File: src/rtl/pll_phase_stepper_if.sv
// System-side request/status bundle for pll_phase_stepper.
// The master drives the step requests and the slave is the stepper.
interface pll_phase_stepper_if #(
  parameter int unsigned CNT_W = 8
) ();
  logic             req_valid;
  logic             req_ready;
  logic [1:0]       req_sel;
  logic             req_dir;
  logic             req_load;
  logic [CNT_W-1:0] req_steps;
  logic             busy;
  logic             done;
  logic             abort;

  modport master (
    output req_valid, req_sel, req_dir, req_load, req_steps,
    input  req_ready, busy, done, abort
  );

  modport slave (
    input  req_valid, req_sel, req_dir, req_load, req_steps,
    output req_ready, busy, done, abort
  );
endinterface

File: src/rtl/pll_phase_stepper.sv
// Timed, lock-qualified driver for the EHXPLLL dynamic phase-adjust pins.
// Define PLL_PHASE_TRACK_EN to add per-output fine-phase position trackers.
module pll_phase_stepper #(
  parameter int unsigned SETUP_CYC    = 4,
  parameter int unsigned STEP_LOW_CYC = 4,
  parameter int unsigned SETTLE_CYC   = 16,
  parameter int unsigned CNT_W        = 8,
  parameter int unsigned LOCK_SYNC    = 2,
  parameter int unsigned PHASE_STEPS  = 56
) (
  input  logic                  clk,
  input  logic                  rst_n,
  input  logic                  locked,
  pll_phase_stepper_if.slave    bus,
  output logic [1:0]            phase_sel,
  output logic                  phase_dir,
  output logic                  phase_step,
  output logic                  phase_loadreg,
  output logic [7:0]            phase_pos
);

  localparam int unsigned TMR_MAX =
      (SETUP_CYC > STEP_LOW_CYC) ?
        ((SETUP_CYC > SETTLE_CYC) ? SETUP_CYC : SETTLE_CYC) :
        ((STEP_LOW_CYC > SETTLE_CYC) ? STEP_LOW_CYC : SETTLE_CYC);
  localparam int unsigned TMR_W = $clog2(TMR_MAX + 1);

  typedef enum logic [2:0] {StIdle, StSetup, StPulse, StSettle, StDone} state_e;

  state_e             state_q, state_d;
  logic [TMR_W-1:0]   tmr_q, tmr_d;
  logic [CNT_W-1:0]   cnt_q, cnt_d;
  logic [1:0]         sel_q, sel_d;
  logic               dir_q, dir_d;
  logic               load_q, load_d;
  logic               step_q, step_d;
  logic               ldreg_q, ldreg_d;
  logic               abort_q, abort_d;
  logic [LOCK_SYNC-1:0] sync_q;
  logic               lock_s;
  logic               step_done;
  logic               load_done;

  assign lock_s = sync_q[LOCK_SYNC-1];

  always_ff @(posedge clk or negedge rst_n) begin
    if (!rst_n) begin
      sync_q <= '0;
    end else begin
      sync_q <= {sync_q[LOCK_SYNC-2:0], locked};
    end
  end

  always_comb begin
    state_d   = state_q;
    tmr_d     = tmr_q;
    cnt_d     = cnt_q;
    sel_d     = sel_q;
    dir_d     = dir_q;
    load_d    = load_q;
    abort_d   = 1'b0;
    step_done = 1'b0;
    load_done = 1'b0;
    case (state_q)
      StIdle: begin
        if (lock_s && bus.req_valid) begin
          state_d = StSetup;
          tmr_d   = TMR_W'(SETUP_CYC - 1);
          sel_d   = bus.req_sel;
          dir_d   = bus.req_dir;
          load_d  = bus.req_load;
          cnt_d   = bus.req_steps;
        end
      end
      StSetup, StPulse, StSettle: begin
        if (!lock_s) begin
          // Lock loss kills the request; the active line returns high via step_d/ldreg_d.
          state_d = StIdle;
          abort_d = 1'b1;
          cnt_d   = '0;
        end else if (tmr_q != '0) begin
          tmr_d = tmr_q - TMR_W'(1);
        end else begin
          case (state_q)
            StSetup: begin
              if (!load_q && cnt_q == '0) begin
                state_d = StDone;
              end else begin
                state_d = StPulse;
                tmr_d   = TMR_W'(STEP_LOW_CYC - 1);
              end
            end
            StPulse: begin
              state_d   = StSettle;
              tmr_d     = TMR_W'(SETTLE_CYC - 1);
              cnt_d     = load_q ? '0 : cnt_q - CNT_W'(1);
              step_done = !load_q;
            end
            default: begin
              if (cnt_q != '0) begin
                state_d = StPulse;
                tmr_d   = TMR_W'(STEP_LOW_CYC - 1);
              end else begin
                state_d   = StDone;
                load_done = load_q;
              end
            end
          endcase
        end
      end
      StDone: begin
        state_d = StIdle;
      end
      default: begin
        state_d = StIdle;
      end
    endcase
    step_d  = !((state_d == StPulse) && !load_q);
    ldreg_d = !((state_d == StPulse) && load_q);
  end

  always_ff @(posedge clk or negedge rst_n) begin
    if (!rst_n) begin
      state_q <= StIdle;
      tmr_q   <= '0;
      cnt_q   <= '0;
      sel_q   <= 2'b00;
      dir_q   <= 1'b0;
      load_q  <= 1'b0;
      step_q  <= 1'b1;
      ldreg_q <= 1'b1;
      abort_q <= 1'b0;
    end else begin
      state_q <= state_d;
      tmr_q   <= tmr_d;
      cnt_q   <= cnt_d;
      sel_q   <= sel_d;
      dir_q   <= dir_d;
      load_q  <= load_d;
      step_q  <= step_d;
      ldreg_q <= ldreg_d;
      abort_q <= abort_d;
    end
  end

  assign bus.req_ready = (state_q == StIdle) && lock_s;
  // The abort cycle is already IDLE but still counts as busy.
  assign bus.busy      = (state_q != StIdle) || abort_q;
  assign bus.done      = (state_q == StDone);
  assign bus.abort     = abort_q;
  assign phase_sel     = sel_q;
  assign phase_dir     = dir_q;
  assign phase_step    = step_q;
  assign phase_loadreg = ldreg_q;

`ifdef PLL_PHASE_TRACK_EN
  logic [7:0] trk_q [4];
  logic [7:0] trk_d [4];

  function automatic logic [7:0] trk_next(input logic [7:0] v, input logic up);
    logic [7:0] r;
    if (up) begin
      r = (v == 8'(PHASE_STEPS - 1)) ? 8'd0 : v + 8'd1;
    end else begin
      r = (v == 8'd0) ? 8'(PHASE_STEPS - 1) : v - 8'd1;
    end
    return r;
  endfunction

  always_comb begin
    trk_d = trk_q;
    if (step_done) begin
      trk_d[sel_q] = trk_next(trk_q[sel_q], dir_q);
    end
    if (load_done) begin
      trk_d[sel_q] = 8'd0;
    end
  end

  always_ff @(posedge clk or negedge rst_n) begin
    if (!rst_n) begin
      for (int i = 0; i < 4; i++) begin
        trk_q[i] <= 8'd0;
      end
    end else begin
      trk_q <= trk_d;
    end
  end

  assign phase_pos = trk_q[bus.req_sel];
`else
  assign phase_pos = 8'd0;
`endif

endmodule

File: src/flat_wrapper.sv
// flat-port wrapper written by rule: the top's interface ports become plain ports
module pll_phase_stepper_flat 
#(
  parameter int unsigned SETUP_CYC    = 4,
  parameter int unsigned STEP_LOW_CYC = 4,
  parameter int unsigned SETTLE_CYC   = 16,
  parameter int unsigned CNT_W        = 8,
  parameter int unsigned LOCK_SYNC    = 2,
  parameter int unsigned PHASE_STEPS  = 56
)
  (clk, rst_n, locked, phase_sel, phase_dir, phase_step, phase_loadreg, phase_pos, bus_req_valid, bus_req_sel, bus_req_dir, bus_req_load, bus_req_steps, bus_req_ready, bus_busy, bus_done, bus_abort);
  pll_phase_stepper_if #(.CNT_W(CNT_W)) bus_i ();
  input  logic clk;
  input  logic rst_n;
  input  logic locked;
  output logic [1:0] phase_sel;
  output logic phase_dir;
  output logic phase_step;
  output logic phase_loadreg;
  output logic [7:0] phase_pos;
  input wire logic [$bits(bus_i.req_valid)-1:0] bus_req_valid;
  input wire logic [$bits(bus_i.req_sel)-1:0] bus_req_sel;
  input wire logic [$bits(bus_i.req_dir)-1:0] bus_req_dir;
  input wire logic [$bits(bus_i.req_load)-1:0] bus_req_load;
  input wire logic [$bits(bus_i.req_steps)-1:0] bus_req_steps;
  output wire logic [$bits(bus_i.req_ready)-1:0] bus_req_ready;
  output wire logic [$bits(bus_i.busy)-1:0] bus_busy;
  output wire logic [$bits(bus_i.done)-1:0] bus_done;
  output wire logic [$bits(bus_i.abort)-1:0] bus_abort;
  assign bus_i.req_valid = bus_req_valid;
  assign bus_i.req_sel = bus_req_sel;
  assign bus_i.req_dir = bus_req_dir;
  assign bus_i.req_load = bus_req_load;
  assign bus_i.req_steps = bus_req_steps;
  assign bus_req_ready = bus_i.req_ready;
  assign bus_busy = bus_i.busy;
  assign bus_done = bus_i.done;
  assign bus_abort = bus_i.abort;
  pll_phase_stepper #(.SETUP_CYC(SETUP_CYC), .STEP_LOW_CYC(STEP_LOW_CYC), .SETTLE_CYC(SETTLE_CYC), .CNT_W(CNT_W), .LOCK_SYNC(LOCK_SYNC), .PHASE_STEPS(PHASE_STEPS)) u_core (.clk(clk), .rst_n(rst_n), .locked(locked), .bus(bus_i), .phase_sel(phase_sel), .phase_dir(phase_dir), .phase_step(phase_step), .phase_loadreg(phase_loadreg), .phase_pos(phase_pos));
endmodule
File: config.mk
export PLATFORM = ihp-sg13g2
export DESIGN_NAME = pll_phase_stepper_flat
export DESIGN_NICKNAME = d
export VERILOG_FILES = /design/src/rtl/pll_phase_stepper_if.sv /design/src/rtl/pll_phase_stepper.sv /design/src/flat_wrapper.sv
export SDC_FILE = /design/constraint.sdc
export NUM_CORES = 1
export LEC_CHECK = 0
export BUFFER_PORTS_ARGS = -buffer_cell sg13g2_buf_4
export CAP_MARGIN = 20
export CORE_MARGIN = 20
export CORE_UTILIZATION = 55
export CTS_CLUSTER_DIAMETER = 30
export DETAILED_ROUTE_END_ITERATION = 10
export PLACE_DENSITY_LB_ADDON = 0.2
export REMOVE_ABC_BUFFERS = 1
export SYNTH_ARGS = -nofsm -noshare
export SYNTH_HDL_FRONTEND = slang
export SYNTH_SLANG_ARGS = --single-unit
File: constraint.sdc
create_clock -name clk -period 1.35 [get_ports clk]
set_clock_uncertainty 0.15 [all_clocks]
set_input_delay 0.0675 -clock clk [delete_from_list [all_inputs] [get_ports clk]]
set_output_delay 0.0675 -clock clk [all_outputs]
set_load 0.02 [all_outputs]
File: ihp-sg13g2_excerpts/config.mk
# From ihp-sg13g2/config.mk (excerpt)
# The design's config.mk overrides what is set with ?=.
export DONT_USE_CELLS += \
sg13g2_lgcp_1 \
sg13g2_sighold \
sg13g2_slgcp_1 \
sg13g2_dfrbp_2
export MIN_ROUTING_LAYER    ?= Metal2
export MAX_ROUTING_LAYER    ?= Metal5
File: ihp-sg13g2_excerpts/tech.lef
# From ihp-sg13g2/lef/sg13g2_tech.lef (excerpt)
LAYER Metal2
  TYPE ROUTING ;
  DIRECTION VERTICAL ;
  PITCH 0.48 ;
  WIDTH 0.20 ;
END Metal2
LAYER Metal3
  TYPE ROUTING ;
  DIRECTION HORIZONTAL ;
  PITCH 0.42 ;
  WIDTH 0.20 ;
END Metal3
LAYER Metal4
  TYPE ROUTING ;
  DIRECTION VERTICAL ;
  PITCH 0.48 ;
  WIDTH 0.20 ;
END Metal4
LAYER Metal5
  TYPE ROUTING ;
  DIRECTION HORIZONTAL ;
  PITCH 0.42 ;
  WIDTH 0.20 ;
END Metal5
# From ihp-sg13g2/lef/sg13g2_stdcell.lef (excerpt)
SITE CoreSite
  CLASS CORE ;
  SIZE 0.48 BY 3.78 ;
END CoreSite
File: ihp-sg13g2_excerpts/setRC.tcl
# From ihp-sg13g2/setRC.tcl (excerpt)
# kohm/um and pF/um, for estimates until the routed wires are extracted.
set_layer_rc -layer Metal2 -resistance 2.53519E-03 -capacitance 1.69121E-04
set_layer_rc -layer Metal3 -resistance 1.54329E-03 -capacitance 1.82832E-04
set_layer_rc -layer Metal4 -resistance 6.31424E-04 -capacitance 1.66454E-04
set_layer_rc -layer Metal5 -resistance 6.84051E-04 -capacitance 8.57431E-05
set_wire_rc -signal -resistance 2.07259E-03 -capacitance 1.73072E-04
set_wire_rc -clock -resistance 2.48603E-03 -capacitance 1.44812E-04
File: ihp-sg13g2_excerpts/cells.lib
/* Parts of the Liberty data used for synthesis and timing (excerpt, values as in the source).
   Cells: for some kinds of gate, the type with the most total area after synthesis (run 1). Some
   cells of the worst setup path after layout (run 1) are included. Some of that path's arcs have
   their delay table, with only the index points near the path's slews and loads. Other cells,
   attributes and tables are omitted. */
/* ihp-sg13g2/lib/sg13g2_stdcell_typ_1p20V_25C.lib */
library (sg13g2_stdcell_typ_1p20V_25C) {
  delay_model : table_lookup;
  capacitive_load_unit (1,pf);
  leakage_power_unit : "1pW";
  time_unit : "1ns";
  voltage_unit : "1V";
  nom_temperature : 25;
  nom_voltage : 1.2;
  operating_conditions (sg13g2_stdcell_typ_1p20V_25C) {
    process : 1;
    temperature : 25;
    voltage : 1.2;
  }
  lu_table_template (TIMING_DELAY_7x7ds1) {
    variable_1 : input_net_transition;
    variable_2 : total_output_net_capacitance;
  }
  cell (sg13g2_buf_2) {
    area : 9.072;
    pin (X) {
      direction : "output";
      function : "A";
      timing () {
        related_pin : "A";
        timing_sense : positive_unate;
        timing_type : combinational;
        cell_rise (TIMING_DELAY_7x7ds1) {
          index_1 ("0.0966, 0.174");
          index_2 ("0.001, 0.0468, 0.078");
          values ( \
            "0.0935084, 0.164723, 0.20844", \
            "0.117733, 0.190429, 0.234213" \
          );
        }
      }
    }
    pin (A) {
      direction : "input";
      capacitance : 0.00261926;
      rise_capacitance : 0.002663;
      fall_capacitance : 0.00257552;
    }
  }
  cell (sg13g2_dfrbpq_1) {
    area : 48.9888;
    cell_leakage_power : 510.516;
    pin (Q) {
      direction : "output";
      function : "IQ";
      timing () {
        related_pin : "CLK";
        timing_sense : non_unate;
        timing_type : rising_edge;
        cell_fall (TIMING_DELAY_7x7ds1) {
          index_1 ("0.0186, 0.0966, 0.174");
          index_2 ("0.001, 0.0234");
          values ( \
            "0.154285, 0.209118", \
            "0.191894, 0.246853", \
            "0.217177, 0.272107" \
          );
        }
      }
    }
    pin (CLK) {
      direction : "input";
      capacitance : 0.00276968;
      rise_capacitance : 0.00296935;
      fall_capacitance : 0.00253673;
    }
    pin (D) {
      direction : "input";
      capacitance : 0.00141962;
      rise_capacitance : 0.00140953;
      fall_capacitance : 0.00142972;
    }
    pin (RESET_B) {
      direction : "input";
      capacitance : 0.00508666;
      rise_capacitance : 0.00509659;
      fall_capacitance : 0.00507838;
    }
    ff (IQ,IQN) {
      clear : "RESET_B'";
      clocked_on : "CLK";
      next_state : "D";
    }
  }
  cell (sg13g2_mux2_1) {
    area : 18.144;
    pin (X) {
      direction : "output";
      function : "(!S*A0)+(S*A1)";
      timing () {
        related_pin : "A1";
        timing_sense : positive_unate;
        timing_type : combinational;
        cell_fall (TIMING_DELAY_7x7ds1) {
          index_1 ("0.0186, 0.0966, 0.174");
          index_2 ("0.001, 0.0234");
          values ( \
            "0.0969935, 0.171768", \
            "0.128675, 0.204437", \
            "0.152699, 0.230586" \
          );
        }
      }
    }
    pin (A0) {
      direction : "input";
      capacitance : 0.00278055;
      rise_capacitance : 0.00282301;
      fall_capacitance : 0.00273808;
    }
    pin (A1) {
      direction : "input";
      capacitance : 0.00288461;
      rise_capacitance : 0.0029269;
      fall_capacitance : 0.00284232;
    }
    pin (S) {
      direction : "input";
      capacitance : 0.00505031;
      rise_capacitance : 0.00509659;
      fall_capacitance : 0.00500403;
    }
  }
  cell (sg13g2_nand2_2) {
    area : 10.8864;
    pin (Y) {
      direction : "output";
      function : "!(A*B)";
      timing () {
        related_pin : "A";
        timing_sense : negative_unate;
        timing_type : combinational;
        cell_fall (TIMING_DELAY_7x7ds1) {
          index_1 ("0.174, 0.3294");
          index_2 ("0.001, 0.0468");
          values ( \
            "0.0604594, 0.205843", \
            "0.0763355, 0.262417" \
          );
        }
      }
    }
    pin (A) {
      direction : "input";
      capacitance : 0.00559162;
      rise_capacitance : 0.00568422;
      fall_capacitance : 0.00549903;
    }
    pin (B) {
      direction : "input";
      capacitance : 0.00571313;
      rise_capacitance : 0.00595231;
      fall_capacitance : 0.00547395;
    }
  }
  cell (sg13g2_nor2_1) {
    area : 7.2576;
    cell_leakage_power : 82.9235;
    pin (Y) {
      direction : "output";
      function : "!(A+B)";
    }
    pin (A) {
      direction : "input";
      capacitance : 0.00304068;
      rise_capacitance : 0.00301218;
      fall_capacitance : 0.00306918;
    }
    pin (B) {
      direction : "input";
      capacitance : 0.00291906;
      rise_capacitance : 0.00299277;
      fall_capacitance : 0.00284534;
    }
  }
  cell (sg13g2_nor2_2) {
    area : 10.8864;
    pin (Y) {
      direction : "output";
      function : "!(A+B)";
      timing () {
        related_pin : "B";
        timing_sense : negative_unate;
        timing_type : combinational;
        cell_fall (TIMING_DELAY_7x7ds1) {
          index_1 ("0.0186, 0.0966");
          index_2 ("0.001, 0.0234");
          values ( \
            "0.0197571, 0.0476104", \
            "0.0386333, 0.0870498" \
          );
        }
      }
    }
    pin (A) {
      direction : "input";
      capacitance : 0.00580332;
      rise_capacitance : 0.0057576;
      fall_capacitance : 0.00584904;
    }
    pin (B) {
      direction : "input";
      capacitance : 0.00560432;
      rise_capacitance : 0.00575112;
      fall_capacitance : 0.00545751;
    }
  }
  cell (sg13g2_nor4_2) {
    area : 21.7728;
    pin (Y) {
      direction : "output";
      function : "!(A+B+C+D)";
      timing () {
        related_pin : "B";
        timing_sense : negative_unate;
        timing_type : combinational;
        cell_rise (TIMING_DELAY_7x7ds1) {
          index_1 ("0.0186, 0.0966, 0.174");
          index_2 ("0.001, 0.0468");
          values ( \
            "0.106402, 0.381209", \
            "0.131772, 0.407908", \
            "0.148284, 0.429142" \
          );
        }
      }
      timing () {
        related_pin : "D";
        timing_sense : negative_unate;
        timing_type : combinational;
        cell_rise (TIMING_DELAY_7x7ds1) {
          index_1 ("0.0186, 0.0966");
          index_2 ("0.001, 0.0468");
          values ( \
            "0.0622659, 0.339914", \
            "0.0865372, 0.365531" \
          );
        }
      }
    }
    pin (A) {
      direction : "input";
      capacitance : 0.00575888;
      rise_capacitance : 0.00569235;
      fall_capacitance : 0.0058254;
    }
    pin (B) {
      direction : "input";
      capacitance : 0.00571716;
      rise_capacitance : 0.00569981;
      fall_capacitance : 0.0057345;
    }
    pin (C) {
      direction : "input";
      capacitance : 0.00567206;
      rise_capacitance : 0.00570015;
      fall_capacitance : 0.00564397;
    }
    pin (D) {
      direction : "input";
      capacitance : 0.00553397;
      rise_capacitance : 0.00571868;
      fall_capacitance : 0.00534926;
    }
  }
  cell (sg13g2_o21ai_1) {
    area : 9.072;
    cell_leakage_power : 126.64;
    pin (Y) {
      direction : "output";
      function : "!((A1+A2)*B1)";
    }
    pin (A1) {
      direction : "input";
      capacitance : 0.00337155;
      rise_capacitance : 0.00346418;
      fall_capacitance : 0.00327892;
    }
    pin (A2) {
      direction : "input";
      capacitance : 0.0033406;
      rise_capacitance : 0.00352754;
      fall_capacitance : 0.00315366;
    }
    pin (B1) {
      direction : "input";
      capacitance : 0.00320963;
      rise_capacitance : 0.00329962;
      fall_capacitance : 0.00311964;
    }
  }
}
[Cells and area after synthesis (run 1), for the excerpt's cell types]
Cells by type
  dfrbpq_1: number 25, area of all instances 1224.7 µm²
  o21ai_1: number 21, area of all instances 190.5 µm²
  nor2_1: number 17, area of all instances 123.4 µm²
  mux2_1: number 5, area of all instances 90.7 µm²
  nor4_2: number 2, area of all instances 43.5 µm²
  nand2_2: number 2, area of all instances 21.8 µm²
  nor2_2: number 2, area of all instances 21.8 µm²
  buf_2: number 1, area of all instances 9.1 µm²
  other types (23): number 85, area of all instances 852.5 µm²
  total: number 160, area of all instances 2578.0 µm²

[Worst setup path after layout (run 1), arc by arc]
Extracted parasitics: loads include the wires, and delays are computed at the effective capacitance, not at the whole load.
Launch
  path kind: reg2reg
  launch clock arrival: 0.2112 ns
Arcs
  dfrbpq_1: timing arc CLK->Q, edges rise->fall, input wire delay 0.0000 ns, input transition 0.0772 ns, load capacitance 0.0220 pF, arc delay 0.2338 ns, output arrival 0.4450 ns
  nor4_2: timing arc B->Y, edges fall->rise, input wire delay 0.0004 ns, input transition 0.0751 ns, load capacitance 0.0204 pF, arc delay 0.2412 ns, output arrival 0.6865 ns
  nand2_2: timing arc A->Y, edges rise->fall, input wire delay 0.0002 ns, input transition 0.2230 ns, load capacitance 0.0179 pF, arc delay 0.1237 ns, output arrival 0.8105 ns
  nor4_2: timing arc D->Y, edges fall->rise, input wire delay 0.0003 ns, input transition 0.0949 ns, load capacitance 0.0069 pF, arc delay 0.1219 ns, output arrival 0.9326 ns
  buf_2: timing arc A->X, edges rise->rise, input wire delay 0.0001 ns, input transition 0.1239 ns, load capacitance 0.0265 pF, arc delay 0.1416 ns, output arrival 1.0743 ns
  nor2_2: timing arc B->Y, edges rise->fall, input wire delay 0.0008 ns, input transition 0.0658 ns, load capacitance 0.0082 pF, arc delay 0.0441 ns, output arrival 1.1191 ns
  mux2_1: timing arc A1->X, edges fall->fall, input wire delay 0.0001 ns, input transition 0.0600 ns, load capacitance 0.0032 pF, arc delay 0.1214 ns, output arrival 1.2406 ns
At the end point
  data arrival time: 1.2406 ns
  data required time: 1.3145 ns
  path slack: 0.0739 ns

==> results of run 1 <==
[stage by stage]
| stage | setup TNS, ns | hold WS (ns) |
|---|---|---|
| 2_1_floorplan | 0 | -0.0503 |
| 3_3_place_gp | 0 | 0.00954 |
| 3_5_place_dp | 0 | 0.00998 |
| 4_1_cts | 0 | 0.0185 |
| 5_1_grt | -0.00135 | 0.0202 |
| 6_report | 0 | 0.0374 |
[layout make-up]
| type | count | area, um^2 |
|---|---|---|
| clock buffers | 5 | 45.4 |
| fillers | 200 | 1200 |
| flip-flops and latches | 25 | 1230 |
| repair buffers | 53 | 693 |
| clock inverters | 3 | 16.3 |
| multi-input cells | 107 | 1080 |
| tie cells | 8 | 58.1 |
| inverters | 11 | 59.9 |
[power by group]
group          switching (mW)  internal [mW]
Clock                   0.165         0.0814
Sequential             0.0600           1.12
Combinational           0.191          0.168
[registers in the layout, summed over array words and instances (netlist names)]
register,flops
u_core.bus.abort,1
u_core.sync_q,2
u_core.phase_sel,2
u_core.load_q,1
u_core.phase_step,1
u_core.cnt_q,8
u_core.phase_loadreg,1
u_core.tmr_q,5
u_core.state_q,3
u_core.phase_dir,1
[critical path, stage by stage, from the launching register on]
cell      delay, ns
dfrbpq_1       0.23
nor4_2         0.24
nand2_2        0.12
nor4_2         0.12
buf_2          0.14
nor2_2         0.04
mux2_1         0.12
[placed cells by master (no fill, tap or decap)]
| cell type | instances |
|---|---|
| or3_1 | 1 |
| a21oi_1 | 7 |
| and3_1 | 1 |
| nand2_2 | 2 |
| buf_4 | 24 |
| nor4_1 | 1 |
| nand2b_1 | 3 |
| nor2_1 | 16 |
| nand3_1 | 3 |
| nor2b_1 | 4 |
| or2_2 | 1 |
| nand3b_1 | 1 |
| nor3_2 | 2 |
| nand2_1 | 6 |
| dfrbpq_1 | 23 |
| or2_1 | 1 |
| a22oi_1 | 8 |
| nor2_2 | 3 |
| buf_1 | 11 |
| nor2b_2 | 1 |
| o21ai_1 | 21 |
| nor3_1 | 9 |
| a221oi_1 | 1 |
| dlygate4sd3_1 | 14 |
| mux2_1 | 5 |
| and2_1 | 4 |
| nor4_2 | 2 |
| dfrbpq_2 | 2 |
| inv_1 | 14 |
| buf_2 | 9 |
| tielo | 8 |
| nand4_1 | 1 |
| a21o_1 | 3 |
[kinds of logic after synthesis]
family	count (synthesis)	synth area share, %
other cells	1	0.282
flops	25	47.5
buf+inv	27	11.1
simple gates	62	22.3
compound gates	40	15.3
mux	5	3.52
[repair_timing]
item	CTS	global route
resized for setup	0	8
setup endpoints to repair	0	12
hold endpoints to repair	17	0
hold buffers	14	0
setup buffers	0	2
[metal layers]
layer	routed length [um]	track usage (%)	share of wire (%)	vias to the layer above
Metal2	2860	17.0	56	587
Metal1	-	-	-	654
Metal3	2040	8.42	40	43
Metal5	0	0	0	-
Metal4	213	0.202	4.2	0
[worst paths after layout]
path	start	end	slack, ns	cells after the start
worst max-delay path	u_core.cnt_q[1]	u_core.tmr_q[0]	0.07	6
worst min-delay path	bus_req_valid	u_core.state_q[0]	0.04	4
worst max register to register	u_core.cnt_q[1]	u_core.tmr_q[0]	0.07	6
worst min register to register	u_core.sync_q[0]	u_core.sync_q[1]	0.06	0
max in group asynchronous	rst_n	u_core.tmr_q[3]	0.45	3
min in group asynchronous	rst_n	u_core.cnt_q[2]	0.27	2
==> out/qor.txt, run 1 <==
Via-to-Cell Ratio -> 6.06
DRT antenna net count -> 0
Max FO, Critical Path -> 4
Std-Cell Rows -> 17
leading cell type by number of instances after synthesis -> dfrbpq_1
share of post-route cells with drive strength above 1 -> 21.7%
Area contributors post-synth -> dfrbpq_1 48%, o21ai_1 7.4%, nor2_1 4.8%, mux2_1 3.5%, nor3_1 3.5%
status -> finished clean
Starting DRT DRC Count -> 122
I/O pins -> 33
final core utilization -> 72.5%
# H-tree levels -> 2
Clock Sinks -> 25
Rel. slew slack -> 90.0%
P_leak -> 97.4 nW
critical path class -> register to register
Post-DP Area -> 2850 um^2
Tmin final -> 1.28 ns
power consumption -> 1.79 mW
number of global-route vias before repair -> 1245
fin. max-slew vios -> 0
post-route cell area -> 3180 um^2
max-fanout violation count -> 0
Port Buffers -> 24
Ys Warns -> 1
Area Growth Syn to Fin -> 23.2%
clock slew at reported path FFs -> 0.08 ns
area leader, netlist -> dfrbpq_1
max cap viols -> 0
synth unique cells -> 31
WL per Instance -> 24.1 um
Worst Path Required -> 1.31 ns
die width -> 108 um
Clock Latency Late Sink -> 0.22 ns
total track usage -> 6.11%
worst setup margin -> 0.0739 ns
drt total wl -> 5.11 mm
most common flop cell mapped by yosys -> dfrbpq_1
Final period util -> 94.5%
total global routing overflow -> 0
RePlAce Congestion -> 0.524
Post-Syn Area -> 2580 um^2
Worst-Margin Slew -> 0.250 ns
die height -> 108 um
synthesis-stage register bit count -> 25
DRT Pass-1 Iters -> 4
routed vias -> 1284
crit path DAT -> 1.24 ns
Setup Slack @ Placement -> 0.0745 ns
tap cells -> 0
clk buf depth -> 2
Avg Synthesized Cell Area -> 16.1 um^2
fmax -> 784 MHz
CTS tree -> done
Final setup viols -> 0
CP Launch Type -> register
DP Cell Count -> 188
pin count of the biggest net entering global routing -> 9
share of the synthesized area in the top cell type -> 47.5%
die area -> 11800 um^2
PD cells -> 563 nW/um^2
Residual DRC -> 0
most frequent cells after synthesis -> 25 x dfrbpq_1, 21 x o21ai_1, 17 x nor2_1
CTS Buf Count -> 5
CP Capture Type -> register
placeable core area -> 4380 um^2
initial antenna violation count -> 0
Fin. Hold Viols -> 0
Hold WC Path Type -> input pin to register
first-pass GRT wire length -> 8.11 mm
ant diodes -> 0
Starting Density -> 58.9%
worst vdd ir -> 0.00512 V
nets -> 227
HPWL Detailed -> 3.72 mm
sequential area share after synthesis -> 47.5%
Root Driver -> buf_2
gate count after technology mapping -> 160
Non-Filler Instances -> 212
(Power assumes the default switching activity.)
==> run 2, diff against run 1 <==
--- a/config.mk
+++ b/config.mk
@@ -8,7 +8,7 @@
 export BUFFER_PORTS_ARGS = -buffer_cell sg13g2_buf_4
 export CAP_MARGIN = 20
 export CORE_MARGIN = 20
-export CORE_UTILIZATION = 55
+export CORE_UTILIZATION = 50
 export CTS_CLUSTER_DIAMETER = 30
 export DETAILED_ROUTE_END_ITERATION = 10
 export PLACE_DENSITY_LB_ADDON = 0.2
==> run 2 against run 1 <==
  * Worst setup slack gained 0.0055 ns
  * Highest routed layer unchanged
  * Sequential share of layout area decreased by 0.16 points
  * Cell count shrank 0.94%
==> out/qor.txt, run 2 (same netlist as run 1, synthesis figures left out) <==
status -> finished clean (unchanged)
Metal2 wire length -> 2.79 mm (was 2.86 mm)
register area -> 1220 um^2 (was 1230 um^2)
DRT Pass-1 Iters -> 4 (unchanged)
share of post-route cells with drive strength above 1 -> 20.0% (was 21.7%)
number of global-route vias before repair -> 1301 (was 1245)
Std-Cell Rows -> 18 (was 17)
Clock Latency Late Sink -> 0.20 ns (was 0.22 ns)
critical path class -> register to register (unchanged)
fin. max-slew vios -> 0 (unchanged)
die width -> 112 um (was 108 um)
final core utilization -> 65.4% (was 72.5%)
Worst-Margin Slew -> 0.234 ns (was 0.250 ns)
CP cell instances -> nor4_2 > nand2_2 > nor4_2 > nor2_1 > mux2_1 (was nor4_2 > nand2_2 > nor4_2 > buf_2 > nor2_2 > mux2_1)
PD cells -> 583 nW/um^2 (was 563 nW/um^2)
area of the multi-input gates -> 1070 um^2 (was 1080 um^2)
Root Driver -> buf_4 (was buf_2)
pin count of the biggest net entering global routing -> 9 (unchanged)
Metal4 wire len -> 154 um (was 213 um)
RePlAce Congestion -> 0.541 (was 0.524)
Rel. slew slack -> 90.7% (was 90.0%)
die height -> 112 um (was 108 um)
initial antenna violation count -> 0 (unchanged)
Via-to-Cell Ratio -> 6.07 (was 6.06)
most common cell after layout, fill and taps aside -> buf_4 (unchanged)
worst setup margin -> 0.0794 ns (was 0.0739 ns)
clk buf depth -> 2 (unchanged)
HPWL Detailed -> 3.83 mm (was 3.72 mm)
first-pass GRT wire length -> 8.04 mm (was 8.11 mm)
Tmin final -> 1.27 ns (was 1.28 ns)
Worst path slowest cell -> nor4_2 (unchanged)
Final period util -> 94.1% (was 94.5%)
routed vias -> 1275 (was 1284)
Critical Path Most Common Cell -> nor4_2 (unchanged)
Starting Density -> 53.0% (was 58.9%)
Residual DRC -> 0 (unchanged)
max reg flops -> 8 (unchanged)
Area Growth Syn to Fin -> 23.4% (was 23.2%)
CP Capture Type -> register (unchanged)
drt total wl -> 4.96 mm (was 5.11 mm)
ant diodes -> 0 (unchanged)
CP Launch Type -> register (unchanged)
total track usage -> 5.83% (was 6.11%)
clock slew at reported path FFs -> 0.05 ns (was 0.08 ns)
Worst Path Required -> 1.28 ns (was 1.31 ns)
crit path DAT -> 1.20 ns (was 1.24 ns)
DRT antenna net count -> 0 (unchanged)
Final setup viols -> 0 (unchanged)
# H-tree levels -> 2 (unchanged)
I/O pins -> 33 (unchanged)
most frequent cells in the layout -> 29 x buf_4, 25 x dfrbpq_1, 21 x o21ai_1, 16 x nor2_1 (was 24 x buf_4, 23 x dfrbpq_1, 21 x o21ai_1, 16 x nor2_1)
Port Buffers -> 24 (unchanged)
Regs by FF count -> u_core.cnt_q (8), u_core.tmr_q (5), u_core.state_q (3) (unchanged)
Clock Sinks -> 25 (unchanged)
Max FO, Critical Path -> 4 (unchanged)
worst vdd ir -> 0.00280 V (was 0.00512 V)
Setup Slack @ Placement -> 0.0689 ns (was 0.0745 ns)
max cap viols -> 0 (unchanged)
placeable core area -> 4870 um^2 (was 4380 um^2)
Setup Buffers After CTS -> 0 (unchanged)
WL per Instance -> 23.6 um (was 24.1 um)
die area -> 12500 um^2 (was 11800 um^2)
largest stage delay on the critical path -> 0.25 ns (was 0.24 ns)
fmax -> 787 MHz (was 784 MHz)
tap cells -> 0 (unchanged)
Hold WC Path Type -> register to register (was input pin to register)
total global routing overflow -> 0 (unchanged)
Fin. Hold Viols -> 0 (unchanged)
RSZ-0062 raised after global routing -> false
post-route cell area -> 3180 um^2 (about the same)
CTS tree -> done (unchanged)
DR WL Metal3 -> 2.02 mm (was 2.04 mm)
Starting DRT DRC Count -> 92 (was 122)
highest routed layer -> Metal4 (unchanged)
P_leak -> 127 nW (was 97.4 nW)
max-fanout violation count -> 0 (unchanged)
fill count -> 239 (was 200)
CTS Buf Count -> 5 (unchanged)
Reg with most FFs -> u_core.cnt_q (unchanged)
Post-Route Setup TNS -> 0 ns (unchanged)
nets -> 225 (was 227)
Post-DP Area -> 2850 um^2 (about the same)
## run 2: changes by cell type in the layout (fill, tap and decap cells not counted), moves of 2 or more
cell / delta
dfrbpq_1: +2
buf_4: +5
dfrbpq_2: -2
buf_2: -6
## run 2: metal layers
metal,track usage (%),vias up
Metal5,0,-
Metal4,0.157,0
Metal3,8.14,38
Metal2,16.1,581
Metal1,-,656
## run 2: stage by stage
step | hold slack, ns | instances | power [mW]
floorplan | -0.0503 | 151 | 1.39
global placement | 0.00935 | 188 | 1.51
detailed placement | 0.00935 | 188 | 1.53
CTS | 0.0474 | 210 | 1.85
global route | 0.0519 | 210 | 1.93
finish | 0.0469 | 210 | 1.86
## run 2: path summary, 6_finish.rpt
check                                 start                 to  slack [ns]  depth (start not counted)
setup / recovery            u_core.cnt_q[0]    u_core.tmr_q[0]        0.08                          5
hold / removal             u_core.sync_q[0]   u_core.sync_q[1]        0.05                          0
setup reg to reg            u_core.cnt_q[0]    u_core.tmr_q[0]        0.08                          5
hold reg to reg            u_core.sync_q[0]   u_core.sync_q[1]        0.05                          0
max in group asynchronous             rst_n  u_core.state_q[2]        0.45                          3
min in group asynchronous             rst_n    u_core.cnt_q[3]        0.30                          2
## run 2: layout make-up
| type | instances | area share, % |
|---|---|---|
| repair buffers | 51 | 21.3 |
| multi-input cells | 107 | 33.7 |
| inverters | 11 | 1.88 |
| tie cells | 8 | 1.83 |
| clock buffers | 5 | 2.28 |
| clock inverters | 3 | 0.513 |
| flip-flops and latches | 25 | 38.5 |
## run 2: critical path: cells and delay by family, from the launching register on
kind / cells / cell delay [ns]
DFF: 1 / 0.22
muxes: 1 / 0.12
and+or+nand+nor: 4 / 0.67
## run 2: timing repair
| item | in CTS | in global routing |
|---|---|---|
| hold buffers | 14 | 0 |
| gates resized for setup | 0 | 4 |
| endpoints found under the hold margin | 17 | 0 |
| setup endpoints to repair | 0 | 6 |
## run 2: power breakdown
| group | switching [mW] | internal [mW] |
|---|---|---|
| logic | 0.190 | 0.165 |
| registers | 0.0612 | 1.13 |
| clock network | 0.164 | 0.144 |
